$ cat src/rtl/div_sequencer.sv
// div_sequencer: multicycle RV32M DIV/DIVU/REM/REMU sequencer.
// Restoring radix-2 divider that holds the pipeline with stallReq while busy.
// Optional macro DIV_FASTPATH_EN: divide-by-zero and signed overflow skip the
// 32-step loop and go straight from IDLE to DONE.
module div_sequencer (
  input  logic        clk,
  input  logic        rst,
  input  logic        flush,
  input  logic        start,
  input  logic [2:0]  funct3,
  input  logic [31:0] srcA,
  input  logic [31:0] srcB,
  input  logic [4:0]  rdAddrIn,
  output logic        stallReq,
  output logic        busy,
  output logic        done,
  output logic [31:0] result,
  output logic [4:0]  rdAddrOut,
  output logic        regWrite
);

  typedef enum logic [1:0] {IDLE, CALC, SIGN, DONE} state_t;

  state_t      state;
  logic [4:0]  cnt;
  logic [31:0] rem;      // partial remainder (upper half of the shift pair)
  logic [31:0] quo;      // dividend shifting out, quotient shifting in
  logic [31:0] dvs;      // divisor magnitude
  logic        is_rem;
  logic        neg_q;
  logic        neg_r;

  // Operand conditioning for the start cycle: funct3[0]=0 selects signed ops.
  logic        signed_op, a_neg, b_neg, div_zero, ovf;
  logic [31:0] a_abs, b_abs, fast_res;

  assign signed_op = ~funct3[0];
  assign a_neg     = signed_op & srcA[31];
  assign b_neg     = signed_op & srcB[31];
  assign a_abs     = a_neg ? (~srcA + 32'd1) : srcA;
  assign b_abs     = b_neg ? (~srcB + 32'd1) : srcB;
  assign div_zero  = (srcB == 32'd0);
  assign ovf       = signed_op & (srcA == 32'h8000_0000) & (srcB == 32'hFFFF_FFFF);
  assign fast_res  = div_zero ? (funct3[1] ? srcA : 32'hFFFF_FFFF)
                              : (funct3[1] ? 32'd0 : 32'h8000_0000);

  // One restoring step: shift in the next dividend bit, subtract if it fits.
  logic [32:0] rem_sh, diff;
  logic        take;

  assign rem_sh = {rem, quo[31]};
  assign diff   = rem_sh - {1'b0, dvs};
  assign take   = (rem_sh >= {1'b0, dvs});

  // Sign fix-up applied in SIGN.
  logic [31:0] q_fin, r_fin;

  assign q_fin = neg_q ? (~quo + 32'd1) : quo;
  assign r_fin = neg_r ? (~rem + 32'd1) : rem;

  // funct3[2] is always 1 for these ops; diff[32] is zero whenever take is set.
  logic unused_ok;
  assign unused_ok = ^{funct3[2], diff[32]};

  // Sequencer FSM and datapath registers.
  always_ff @(posedge clk) begin
    if (rst) begin
      state     <= IDLE;
      cnt       <= '0;
      rem       <= '0;
      quo       <= '0;
      dvs       <= '0;
      is_rem    <= 1'b0;
      neg_q     <= 1'b0;
      neg_r     <= 1'b0;
      result    <= '0;
      rdAddrOut <= '0;
    end else if (flush) begin
      state <= IDLE;
      cnt   <= '0;
    end else begin
      case (state)
        IDLE: if (start) begin
          is_rem    <= funct3[1];
          rdAddrOut <= rdAddrIn;
          // Zero divisor must return all-ones quotient, so never negate it.
          neg_q     <= (a_neg ^ b_neg) & ~div_zero;
          neg_r     <= a_neg;
          dvs       <= b_abs;
          quo       <= a_abs;
          rem       <= '0;
          cnt       <= '0;
`ifdef DIV_FASTPATH_EN
          if (div_zero | ovf) begin
            result <= fast_res;
            state  <= DONE;
          end else begin
            state  <= CALC;
          end
`else
          state     <= CALC;
`endif
        end
        CALC: begin
          rem <= take ? diff[31:0] : rem_sh[31:0];
          quo <= {quo[30:0], take};
          cnt <= cnt + 5'd1;
          if (cnt == 5'd31) state <= SIGN;
        end
        SIGN: begin
          result <= is_rem ? r_fin : q_fin;
          state  <= DONE;
        end
        default: state <= IDLE;   // DONE always returns to IDLE
      endcase
    end
  end

  // Handshake outputs; flush kills them in the same cycle.
  assign busy     = (state != IDLE);
  assign done     = (state == DONE) & ~flush & ~rst;
  assign regWrite = done & (rdAddrOut != 5'd0);
  assign stallReq = ~rst & ~flush &
                    (((state == IDLE) & start) | (state == CALC) | (state == SIGN));

`ifndef DIV_FASTPATH_EN
  // Fast-path conditions only feed the result mux when the macro is set.
  logic unused_fast;
  assign unused_fast = ^{ovf, fast_res};
`endif

endmodule

$ cat config.mk
export PLATFORM = ihp-sg13g2
export DESIGN_NAME = div_sequencer
export DESIGN_NICKNAME = d
export VERILOG_FILES = /design/src/rtl/div_sequencer.sv
export SDC_FILE = /design/constraint.sdc
export NUM_CORES = 1
export LEC_CHECK = 0
export ABC_AREA = 1
export ABC_CLOCK_PERIOD_IN_PS = 3700
export BUFFER_PORTS_ARGS = -buffer_cell sg13g2_buf_4
export CAP_MARGIN = 20
export CORE_ASPECT_RATIO = 0.7
export CORE_MARGIN = 20
export CORE_UTILIZATION = 40
export CTS_BUF_LIST = sg13g2_buf_4 sg13g2_buf_8
export DETAILED_ROUTE_END_ITERATION = 6
export SLEW_MARGIN = 25
export SYNTH_ARGS = -nofsm -noshare
export SYNTH_HDL_FRONTEND = slang
export SYNTH_SLANG_ARGS = --single-unit
$ cat constraint.sdc
create_clock -name clk -period 3.7 [get_ports clk]
set_input_delay 0.74 -clock clk [delete_from_list [all_inputs] [get_ports clk]]
set_output_delay 0.74 -clock clk [all_outputs]
set_load 0.1 [all_outputs]
### Word level (Yosys, flattened, before mapping)

Index checks and enable logic that the tools add are counted.

| word-level totals | value |
|---|---|
| bits in registers | 143 |
| input port bits | 76 |
| output and inout port bits | 41 |
| logic and storage cells | 69 |

| operators by class | value |
|---|---|
| add/sub/neg operators | 6 |
| magnitude comparators | 1 |
| equality and inequality tests | 6 |
| muxes and demuxes | 15 |
| bitwise logic cells | 20 |
| reduce and logical (&&, ||, !) cells | 11 |

Operators with widths:

| operator | number |
|---|---|
| 2-to-1 mux 32 bit | 8 |
| adder 32 x 1 -> 32 bit (second input constant) | 4 |
| NOT 32 bit | 4 |
| case mux 32 bit (2 select lines) | 2 |
| greater-or-equal comparator 33 x 32 -> 1 bit | 1 |
| zero test 32 bit | 1 |
| subtractor 32 bit | 1 |
| case mux 5 bit (2 select lines) | 1 |
| AND 1 bit | 9 |
| case mux 2 bit (3 select lines) | 1 |
| AND reduction 2 bit | 3 |
| AND reduction 3 bit | 2 |
| adder 5 x 1 -> 5 bit (second input constant) | 1 |
| equality test 5 bit (second input constant) | 1 |
| 2-to-1 mux 5 bit | 1 |
| nonzero test 5 bit | 1 |
| equality test 2 bit (second input constant) | 2 |
| 2-to-1 mux 2 bit | 2 |
| inequality test 2 bit (second input constant) | 2 |
| NOT 1 bit | 4 |
| nonzero test 2 bit | 2 |
| equality test 2 x 1 -> 1 bit (second input constant) | 1 |
| zero test 2 bit | 1 |
| OR 1 bit | 2 |
| 2 further kinds | 2 |

### Depth between registers and ports, before layout

Gate-level depths: netlist of the first run.

| depth | value |
|---|---|
| depth in word-level cells | 5 |
| mapped depth | 38 |
| gate-level depth less buffers | 37 |

### Worst setup path before layout of the first run

Ideal clock, no wire load.

| path | value |
|---|---|
| path type | input port to flip-flop |
| from | input port srcB[2] |
| to | register dvs[31] |
| setup time | 126 ps |
| arrival time | 3164 ps |
| required time | 3574 ps |
| slack | 410 ps |
| stages on the path | 31 |
| path buffers | 0 |
| cells stage by stage | inv_1 > nand3_1 > nand2b_1 > nor4_1 > nand3b_1 > nor2_1 > inv_1 > nor3_1 > nand2b_1 > nor2_2 > inv_1 > nor3_2 > nand2b_1 > nor2_1 > nand2b_2 > nor2_1 > nand2b_1 > nor2_1 > inv_2 > nor3_2 > nand2b_1 > nor2_1 > inv_1 > nor2_2 > inv_1 > nor3_1 > nand2_1 > inv_1 > a21oi_2 > nand3b_1 > a21oi_1 |

| between the ends | value |
|---|---|
| word-level cells in the longest chain between the ends | 3 |

Ends and longest elaborated chain:

| element | RTL line | text |
|---|---|---|
| start: declaration | 12 | `input logic [31:0] srcB,` |
| NOT 32 bit | 41 | `assign b_abs = b_neg ? (~srcB + 32'd1) : srcB;` |
| adder 32 x 1 -> 32 bit | 41 |  |
| 2-to-1 mux 32 bit | 41 |  |
| end signal: assignment | 89 | `dvs <= b_abs;` |
| end: declaration | 28 | `logic [31:0] dvs;` |

No other way between the ends.
A chain may end at the register's enable or synchronous reset.

### Worst setup path in the final report of the first run

| path | value |
|---|---|
| from | register rem[0] |
| to | register result[9] |

| between the ends | value |
|---|---|
| word-level cells in the longest chain between the ends | 4 |

Ends and longest elaborated chain:

| element | RTL line | text |
|---|---|---|
| start: declaration | 26 | `logic [31:0] rem;` |
| start signal: assignment | 105 | `rem <= take ? diff[31:0] : rem_sh[31:0];` |
| NOT 32 bit | 59 | `assign r_fin = neg_r ? (~rem + 32'd1) : rem;` |
| adder 32 x 1 -> 32 bit | 59 |  |
| 2-to-1 mux 32 bit | 59 |  |
| 2-to-1 mux 32 bit | 111 | `result <= is_rem ? r_fin : q_fin;` |
| end signal: assignment | 111 |  |
| end: declaration | 17 | `output logic [31:0] result,` |

No other way between the ends.

==> results.py, run 1 <==
metrics = {
    "status": {
        "status": "finished with violations",
        "violations": "max-fanout violations",
    },
    "placement": {
        "dp_cells": 1830,
        "place.gp.congestion": 0.5336,
        "hpwl_mm": 34.68,
        "dp_slack_ns": -0.09495,
        "port-buffer-count": 115,
        "post_dp_cell_area_sq_um": 21930,
    },
    "detailed_routing": {
        "firstDrtPassIters": 5,
        "drt-wirelength-per-cell_microns": 22.39,
        "wl_metal3_mm": 20.18,
        "via_per_inst": 5.568,
        "via_count": 10780,
        "drc": 0,
        "wl_mm": 43.35,
        "drt_iter0_markers": 530,
        "wl_metal4_microns": 859,
        "antenna_left": 0,
        "wirelength_metal2_mm": 22.31,
    },
    "floorplanning": {
        "dieArea_sq_um": 67810,
        "taps": 0,
        "die_h_microns": 224.0,
        "dieWidth_microns": 302.8,
        "pin_count": 117,
        "core_area_sq_um": 46650,
        "start_util_pct": 41.45,
        "rows": 47,
    },
    "clocking": {
        "clockBufferDepth": 3,
        "htreeDepth": 5,
        "cts_sinks": 143,
        "tritoncts": "done",
        "cts_buffers": 49,
        "clk_latency_ns": 0.31,
        "clkTransAtPathRegs_ns": 0.03,
        "cts_root_buffer": "buf_8",
    },
    "timing": {
        "drv_fanout": 1,
        "hold_viol_final": 0,
        "timing.fmax_mhz": 283.4,
        "worst_slew_margin_rel_pct": 68.06,
        "setup_viol": 0,
        "finalWorstSetupSlack_ns": 0.1716,
        "period_share_pct": 95.36,
        "whs_ns": 0.2995,
        "fin_skew_ns": 0.008492,
        "tightestPinTransition_ns": 0.8008,
        "report.final.slew_viol_count": 0,
        "min_period_ns": 3.528,
    },
    "worst_setup_path": {
        "cp-end-kind": "flop",
        "crit_type": "reg2reg",
        "cp_data_required_time_ns": 3.88,
        "crit_slowest_cell": "dfrbpq_1",
        "start_kind": "flop",
        "crit_arrival_ns": 3.71,
        "cpMostUsedCell": "buf_1",
        "reg2reg_depth": 43,
        "slowest_delay_ns": 0.18,
        "cp_max_fo": 6,
    },
    "final_layout": {
        "syn_to_final_growth_pct": 21.84,
        "layout_common_cells": "253 x a21oi_1, 188 x nand2_1, 184 x o21ai_1",
        "stdcell_area_sq_um": 23560,
        "num-fill-cells": 2866,
        "final_cells": 1936,
        "insertedDiodeCount": 0,
        "final_common_cell": "a21oi_1",
        "finalNetCount": 1999,
        "drive_gt1_share_pct": 13.95,
        "multi_input_area_sq_um": 10430,
        "regArea_sq_um": 7007,
    },
    "worst_hold_path": {
        "min_path_cells": 2,
        "hold_path_class": "reg2reg",
    },
    "synthesis": {
        "netlist_instances": 1543,
        "synthDistinctLibCells": 35,
        "syn-cell-area_sq_um": 19340,
        "syn-mean-instance-area_sq_um": 12.53,
        "ys.flop_type": "dfrbpq_1",
        "yosys_warnings": 1,
        "yosysSeqAreaShare_pct": 36.23,
        "synth_seq_cells": 143,
    },
    "grt": {
        "grt_overflow": 0,
        "grt_pass1_vias": 11046,
        "grt.total_usage_pct": 8.290,
        "grt_first_pass_wirelength_mm": 68.57,
        "antenna_found_initial": 0,
        "grt_start_max_net_pins": 17,
    },
    "pwr": {
        "netSwitchingFraction_pct": 23.60,
        "p_total_mw": 4.558,
        "internal_power_mw": 3.481,
        "power.density_nw_per_um2": 193.4,
        "power_frac_seq_pct": 49.6,
        "ir_worst_vdd_uv": 3867,
        "p_comb_share_pct": 17.3,
        "p_clk_share_pct": 33.1,
        "leakagePower_nw": 1540,
        "p_switching_mw": 1.075,
    },
    "job": {
        "cap_viol_max_count": 0,
    },
}
[kinds of logic (layout without fill, tap and decap cells)]
group / count (synthesis) / in the layout / synth area share [%]
and+or+nand+nor: 614 / 614 / 26.49
DFF: 143 / 143 / 36.23
buffers and inverters: 256 / 507 / 10.11
AOI/OAI and AO/OA: 465 / 465 / 22.33
other: 1 / 143 / 0.03753
xor gates and xnor gates: 64 / 64 / 4.804
[worst paths after layout]
kind           from   endpoint  slack, ns
max          rem[0]  result[9]       0.17
min          cnt[3]     cnt[3]       0.30
max reg2reg  rem[0]  result[9]       0.17
min reg2reg  cnt[3]     cnt[3]       0.30
[layer usage]
| metal | share of wire (%) | vias up | global-route usage [%] |
|---|---|---|---|
| Metal4 | 2.0 | 0 | 0 |
| Metal1 | - | 5850 | - |
| Metal5 | 0 | - | 0 |
| Metal2 | 51 | 4760 | 19.27 |
| Metal3 | 47 | 170 | 14.36 |
[registers in the layout, indices dropped and copies added (netlist names)]
name       count
state          2
is_rem         1
rem           32
cnt            5
result        32
neg_q          1
neg_r          1
dvs           32
quo           32
rdAddrOut      5
[what timing repair did]
item	4_1_cts	5_1_grt
hold buffers	0	0
gates resized for setup	0	25
endpoints found under the setup margin	0	35
setup buffers	0	42
[through the flow]
stage          TNS (ns)  utilization [%]
6_report              0            50.51
5_1_grt         -0.2915            50.51
4_1_cts               0            49.66
3_5_place_dp    -0.2200            47.01
3_3_place_gp   -0.01605            47.01
2_1_floorplan         0                -
[critical path: cells and delay by family (launching register included)]
family,cells,cell delay (ns)
AO/OA/AOI/OAI,3,0.27
flip-flops,1,0.18
buffers and inverters,33,2.23
AND/OR/NAND/NOR,7,0.70
[synth_stat cells (23+ instances only)]
cell      count  area share [%]
a21oi_1     254              12
buf_1        65             2.4
dfrbpq_1    143              36
inv_1       133             3.7
inv_2        25            0.94
nand2_1     189             7.1
nand2b_1     29             1.4
nand3_1     114             5.3
nor2_1      171             6.4
nor2_2       31             1.7
nor3_1       23             1.1
o21ai_1     184             8.6
xnor2_1      38             2.9
xor2_1       26             2.0
[power groups by stage]
stage | Sequential, mW | Clock (mW) | Combinational, mW
2_1_floorplan | 2.27 | 0 | 0.548
5_1_grt | 2.27 | 1.61 | 0.879
3_5_place_dp | 2.28 | 0 | 0.741
3_3_place_gp | 2.27 | 0 | 0.724
4_1_cts | 2.26 | 1.53 | 0.744
6_report | 2.26 | 1.51 | 0.787
[final cells by class]
type,instances,area share [%]
Multi-Input combinational cell,1143,44.26
Sequential cell,143,29.74
Inverter,160,3.974
Clock buffer,49,4.906
Timing Repair Buffer,283,12.37
Tie cell,143,4.405
Clock inverter,15,0.3466
No activity file was read; power rests on OpenSTA's default activity.
==> run 2: changes to the inputs <==
--- a/config.mk
+++ b/config.mk
@@ -6,8 +6,8 @@
 export NUM_CORES = 1
 export LEC_CHECK = 0
 export ABC_AREA = 1
-export ABC_CLOCK_PERIOD_IN_PS = 3700
-export BUFFER_PORTS_ARGS = -buffer_cell sg13g2_buf_4
+export ABC_CLOCK_PERIOD_IN_PS = 3400
+export BUFFER_PORTS_ARGS = -buffer_cell sg13g2_buf_2
 export CAP_MARGIN = 20
 export CORE_ASPECT_RATIO = 0.7
 export CORE_MARGIN = 20
==> constraint.sdc (replaced) <==
create_clock -name clk -period 3.4 [get_ports clk]
set_input_delay 0.68 -clock clk [delete_from_list [all_inputs] [get_ports clk]]
set_output_delay 0.68 -clock clk [all_outputs]
set_load 0.1 [all_outputs]
==> results.py, run 2 (synthesis results as in run 1) <==
metrics = {
    "grt": {
        "grt_pass1_vias": 11053,
        "grt.total_usage_pct": 8.227,
        "antenna_found_initial": 0,
        "grt_start_max_net_pins": 17,
        "grt_overflow": 0,
        "grt_first_pass_wirelength_mm": 68.21,
    },
    "clocking": {
        "clk_latency_ns": 0.31,
        "cts_hold_buf": 0,
        "cts_buffers": 49,
        "cts_sinks": 143,
        "clockBufferDepth": 3,
        "cts_root_buffer": "buf_8",
        "tritoncts": "done",
        "htreeDepth": 5,
        "clkTransAtPathRegs_ns": 0.03,
    },
    "floorplanning": {
        "rows": 47,
        "start_util_pct": 41.45,
        "dieWidth_microns": 302.8,
        "core_area_sq_um": 46650,
        "dieArea_sq_um": 67810,
        "taps": 0,
        "pin_count": 117,
        "die_h_microns": 224.0,
    },
    "detailed_routing": {
        "wl_metal3_mm": 20.85,
        "wirelength_metal2_mm": 23.30,
        "firstDrtPassIters": 7,
        "wl_metal4_mm": 1.639,
        "wl_mm": 45.80,
        "antenna_left": 0,
        "drc": 0,
        "via_count": 11572,
        "drt_iter0_markers": 584,
        "via_per_inst": 5.521,
        "drt-wirelength-per-cell_microns": 21.85,
    },
    "worst_hold_path": {
        "hp-start": "cnt[3]",
        "min_path_cells": 2,
        "hold-path-endpoint": "cnt[3]",
        "hold_path_class": "reg2reg",
    },
    "worst_setup_path": {
        "crit_type": "reg2reg",
        "r2r_slack_ns": -0.13,
        "r2r-end": "result[7]",
        "crit_slowest_cell": "dfrbpq_2",
        "cp_max_fo": 4,
        "slowest_delay_ns": 0.19,
        "cpMostUsedCell": "buf_1",
        "r2r-start": "rem[0]",
        "cp_data_required_time_ns": 3.59,
        "reg2reg_depth": 41,
        "cp-end-kind": "flop",
        "crit_arrival_ns": 3.72,
        "start_kind": "flop",
    },
    "timing": {
        "period_share_pct": 103.8,
        "tightestPinTransition_ns": 0.4130,
        "report.final.slew_viol_count": 0,
        "setup_viol": 1,
        "fin_skew_ns": 0.008406,
        "drv_fanout": 1,
        "whs_ns": 0.2942,
        "worst_slew_margin_rel_pct": 83.53,
        "finalWorstSetupSlack_ns": -0.1309,
        "hold_viol_final": 0,
        "timing.fmax_mhz": 283.2,
        "min_period_ns": 3.531,
        "rsz0062_at_grt": "yes",
    },
    "pwr": {
        "netSwitchingFraction_pct": 24.25,
        "power_frac_seq_pct": 48.4,
        "ir_worst_vdd_uv": 4748,
        "p_switching_mw": 1.231,
        "p_clk_share_pct": 32.4,
        "leakagePower_nw": 1482,
        "internal_power_mw": 3.846,
        "power.density_nw_per_um2": 207.4,
        "p_comb_share_pct": 19.1,
    },
    "final_layout": {
        "drive_gt1_share_pct": 15.89,
        "num-fill-cells": 2848,
        "finalNetCount": 2159,
        "post-route-util_pct": 52.49,
        "layout_common_cells": "313 x buf_1, 251 x a21oi_1, 184 x o21ai_1",
        "insertedDiodeCount": 0,
        "syn_to_final_growth_pct": 26.62,
        "final_common_cell": "buf_1",
    },
    "placement": {
        "port-buffer-count": 115,
        "place.gp.congestion": 0.5322,
        "hpwl_mm": 35.13,
    },
    "status": {
        "status": "finished with violations",
        "violations": "max-fanout violations, negative setup slack",
    },
    "job": {
        "cap_viol_max_count": 0,
    },
}
[run 2: critical path: cells and delay by family, from the launching register on]
kind                   cells  cell delay (ns)
flip-flops                 1             0.19
AO/OA/AOI/OAI              2             0.12
AND/OR/NAND/NOR            7             0.71
buffers and inverters     32             2.38
[run 2: metal layers]
| metal | track usage [%] | share of wire, % | up-vias |
|---|---|---|---|
| Metal5 | 0 | 0.015 | - |
| Metal4 | 0.03142 | 3.6 | 4 |
| Metal3 | 14.33 | 46 | 290 |
| Metal2 | 18.99 | 51 | 5115 |
| Metal1 | - | - | 6163 |
[run 2: area by class of cell]
type                       instances  area, sq um  area share, %
clock buffer                      49         1156          4.721
timing repair buffer             443         3642          14.87
multi-input combinational       1143        10580          43.21
inverter                         160        970.7          3.965
sequential                       143         7016          28.66
tie                              143         1038          4.239
clock inverter                    15        81.65         0.3335
[run 2: metrics by stage]
| step | setup WS [ns] | instance area (sq um) | power, mW | instances | TNS [ns] |
|---|---|---|---|---|---|
| floorplan | 0.1697 | 20370 | 3.068 | 1685 | 0 |
| global placement | -0.2984 | 21670 | 3.252 | 1872 | -1.282 |
| detailed placement | -0.3118 | 21670 | 3.275 | 1872 | -1.522 |
| CTS | 0.005929 | 22910 | 4.921 | 1936 | 0 |
| global route | -0.3640 | 24480 | 5.293 | 2096 | -3.107 |
| finish | -0.1309 | 24480 | 5.079 | 2096 | -0.1309 |
[run 2: timing repair]
item,CTS,global route
endpoints found under the setup margin,0,54
resized for setup,0,90
setup buffers,0,160
[run 2: worst max path at each step]
stage	slack, ns	endpoint	startpoint	cells past startpoint
after global routing	-0.36	result[7]	rem[0]	41
after CTS	0.006	dvs[31]	srcB[0]	34
after global placement	-0.30	dvs[31]	srcB[2]	34
final	-0.13	result[7]	rem[0]	41
after floorplan	0.17	dvs[31]	srcB[2]	31
after detailed placement	-0.31	dvs[31]	srcB[1]	34
[run 2: power groups by stage]
stage	logic [mW]	registers, mW	clock network (mW)
floorplan	0.597	2.47	0
global placement	0.777	2.48	0
detailed placement	0.798	2.48	0
CTS	0.802	2.46	1.66
global route	1.08	2.47	1.75
finish	0.972	2.46	1.65
==> run 3: changes to the inputs <==
--- a/config.mk
+++ b/config.mk
@@ -9,7 +9,6 @@
 export ABC_CLOCK_PERIOD_IN_PS = 3400
 export BUFFER_PORTS_ARGS = -buffer_cell sg13g2_buf_2
 export CAP_MARGIN = 20
-export CORE_ASPECT_RATIO = 0.7
 export CORE_MARGIN = 20
 export CORE_UTILIZATION = 40
 export CTS_BUF_LIST = sg13g2_buf_4 sg13g2_buf_8
==> results.py, run 3 (synthesis results as in run 1) <==
metrics = {
    "clocking": {
        "htreeDepth": 5,
        "clockBufferDepth": 3,
        "cts_root_buffer": "buf_8",
        "clk_latency_ns": 0.31,
        "clkTransAtPathRegs_ns": 0.03,
        "tritoncts": "done",
        "cts_hold_buf": 0,
        "cts_sinks": 143,
        "cts_buffers": 49,
    },
    "worst_setup_path": {
        "r2r_slack_ns": -0.17,
        "slowest_delay_ns": 0.22,
        "cpMostUsedCell": "buf_1",
        "cp_max_fo": 6,
        "cp-end-kind": "flop",
        "crit_slowest_cell": "dfrbpq_2",
        "start_kind": "flop",
        "crit_type": "reg2reg",
        "crit_arrival_ns": 3.75,
        "cp_data_required_time_ns": 3.58,
    },
    "pwr": {
        "p_switching_mw": 1.185,
        "p_total_mw": 4.981,
        "internal_power_mw": 3.794,
        "p_clk_share_pct": 33.1,
        "netSwitchingFraction_pct": 23.80,
        "power.density_nw_per_um2": 205.5,
        "leakagePower_nw": 1546,
        "ir_worst_vdd_uv": 5404,
        "power_frac_seq_pct": 49.4,
        "p_comb_share_pct": 17.5,
    },
    "final_layout": {
        "layout_common_cells": "298 x buf_1, 246 x a21oi_1, 184 x o21ai_1",
        "syn_to_final_growth_pct": 25.36,
        "regArea_sq_um": 7016,
        "finalNetCount": 2141,
        "insertedDiodeCount": 0,
        "final_common_cell": "buf_1",
        "final_cells": 2078,
        "post-route-util_pct": 51.29,
        "drive_gt1_share_pct": 14.87,
        "num-fill-cells": 2834,
        "stdcell_area_sq_um": 24240,
        "multi_input_area_sq_um": 10520,
    },
    "job": {
        "cap_viol_max_count": 0,
    },
    "placement": {
        "dp_slack_ns": -0.1998,
        "place.gp.congestion": 0.5287,
        "post_dp_cell_area_sq_um": 21600,
        "dp_cells": 1864,
        "port-buffer-count": 115,
        "hpwl_mm": 33.50,
    },
    "detailed_routing": {
        "drc": 0,
        "via_per_inst": 5.519,
        "wl_mm": 45.20,
        "wl_metal3_mm": 21.09,
        "wirelength_metal2_mm": 22.09,
        "firstDrtPassIters": 4,
        "via_count": 11468,
        "drt-wirelength-per-cell_microns": 21.75,
        "wl_metal4_mm": 2.016,
        "antenna_left": 0,
        "drt_iter0_markers": 560,
    },
    "grt": {
        "antenna_found_initial": 0,
        "grt_start_max_net_pins": 17,
        "grt_overflow": 0,
        "grt_first_pass_wirelength_mm": 66.01,
        "grt_pass1_vias": 10930,
        "grt.total_usage_pct": 8.072,
    },
    "timing": {
        "fin_skew_ns": 0.007644,
        "whs_ns": 0.3023,
        "tightestPinTransition_ns": 0.6826,
        "report.final.slew_viol_count": 0,
        "setup_tns_ns": -0.1691,
        "min_period_ns": 3.569,
        "period_share_pct": 105.0,
        "hold_viol_final": 0,
        "timing.fmax_mhz": 280.2,
        "rsz0062_at_grt": "yes",
        "setup_viol": 1,
        "drv_fanout": 1,
        "worst_slew_margin_rel_pct": 72.77,
        "finalWorstSetupSlack_ns": -0.1691,
    },
    "floorplanning": {
        "dieArea_sq_um": 67530,
        "core_area_sq_um": 47260,
        "start_util_pct": 40.91,
        "die_h_microns": 259.9,
        "pin_count": 117,
        "rows": 57,
        "dieWidth_microns": 259.9,
        "taps": 0,
    },
    "worst_hold_path": {
        "hold_path_class": "reg2reg",
    },
    "status": {
        "violations": "max-fanout violations, negative setup slack",
        "status": "finished with violations",
    },
}
run 3: worst paths after layout:
path / start / to / depth (start not counted)
worst max-delay path: rem[0] / rem[1] / 43
worst max register to register: rem[0] / rem[1] / 43
worst min register to register: result[16] / result[16] / 2
worst min-delay path: result[16] / result[16] / 2
run 3: repair_timing:
action | in CTS | in global routing
resized for setup | 0 | 67
endpoints found under the setup margin | 0 | 49
setup buffers | 0 | 152
run 3: power by group through the flow:
stage | registers (mW) | clock network, mW | logic [mW]
6_report | 2.46 | 1.65 | 0.873
5_1_grt | 2.47 | 1.74 | 0.976
4_1_cts | 2.46 | 1.66 | 0.787
3_5_place_dp | 2.48 | 0 | 0.783
3_3_place_gp | 2.47 | 0 | 0.766
2_1_floorplan | 2.47 | 0 | 0.597
run 3: area by class of cell:
class / instances / area share, %
Clock buffer: 49 / 4.768
Clock inverter: 15 / 0.3368
Inverter: 160 / 3.982
Multi-Input combinational cell: 1143 / 43.39
Sequential cell: 143 / 28.94
Tie cell: 143 / 4.281
Timing Repair Buffer: 425 / 14.30
run 3: routing by layer:
layer	vias up	GRT usage [%]	share of wire (%)
Metal4	0	0.1719	4.5
Metal5	-	0	0
Metal2	5036	17.91	49
Metal1	6120	-	-
Metal3	312	14.51	47
run 3: worst max-delay path, delay by kind of cell, from the launching register on:
family	cells	cell delay [ns]
flip-flops	1	0.22
buffers and inverters	41	3.06
AO/OA/AOI/OAI	2	0.13
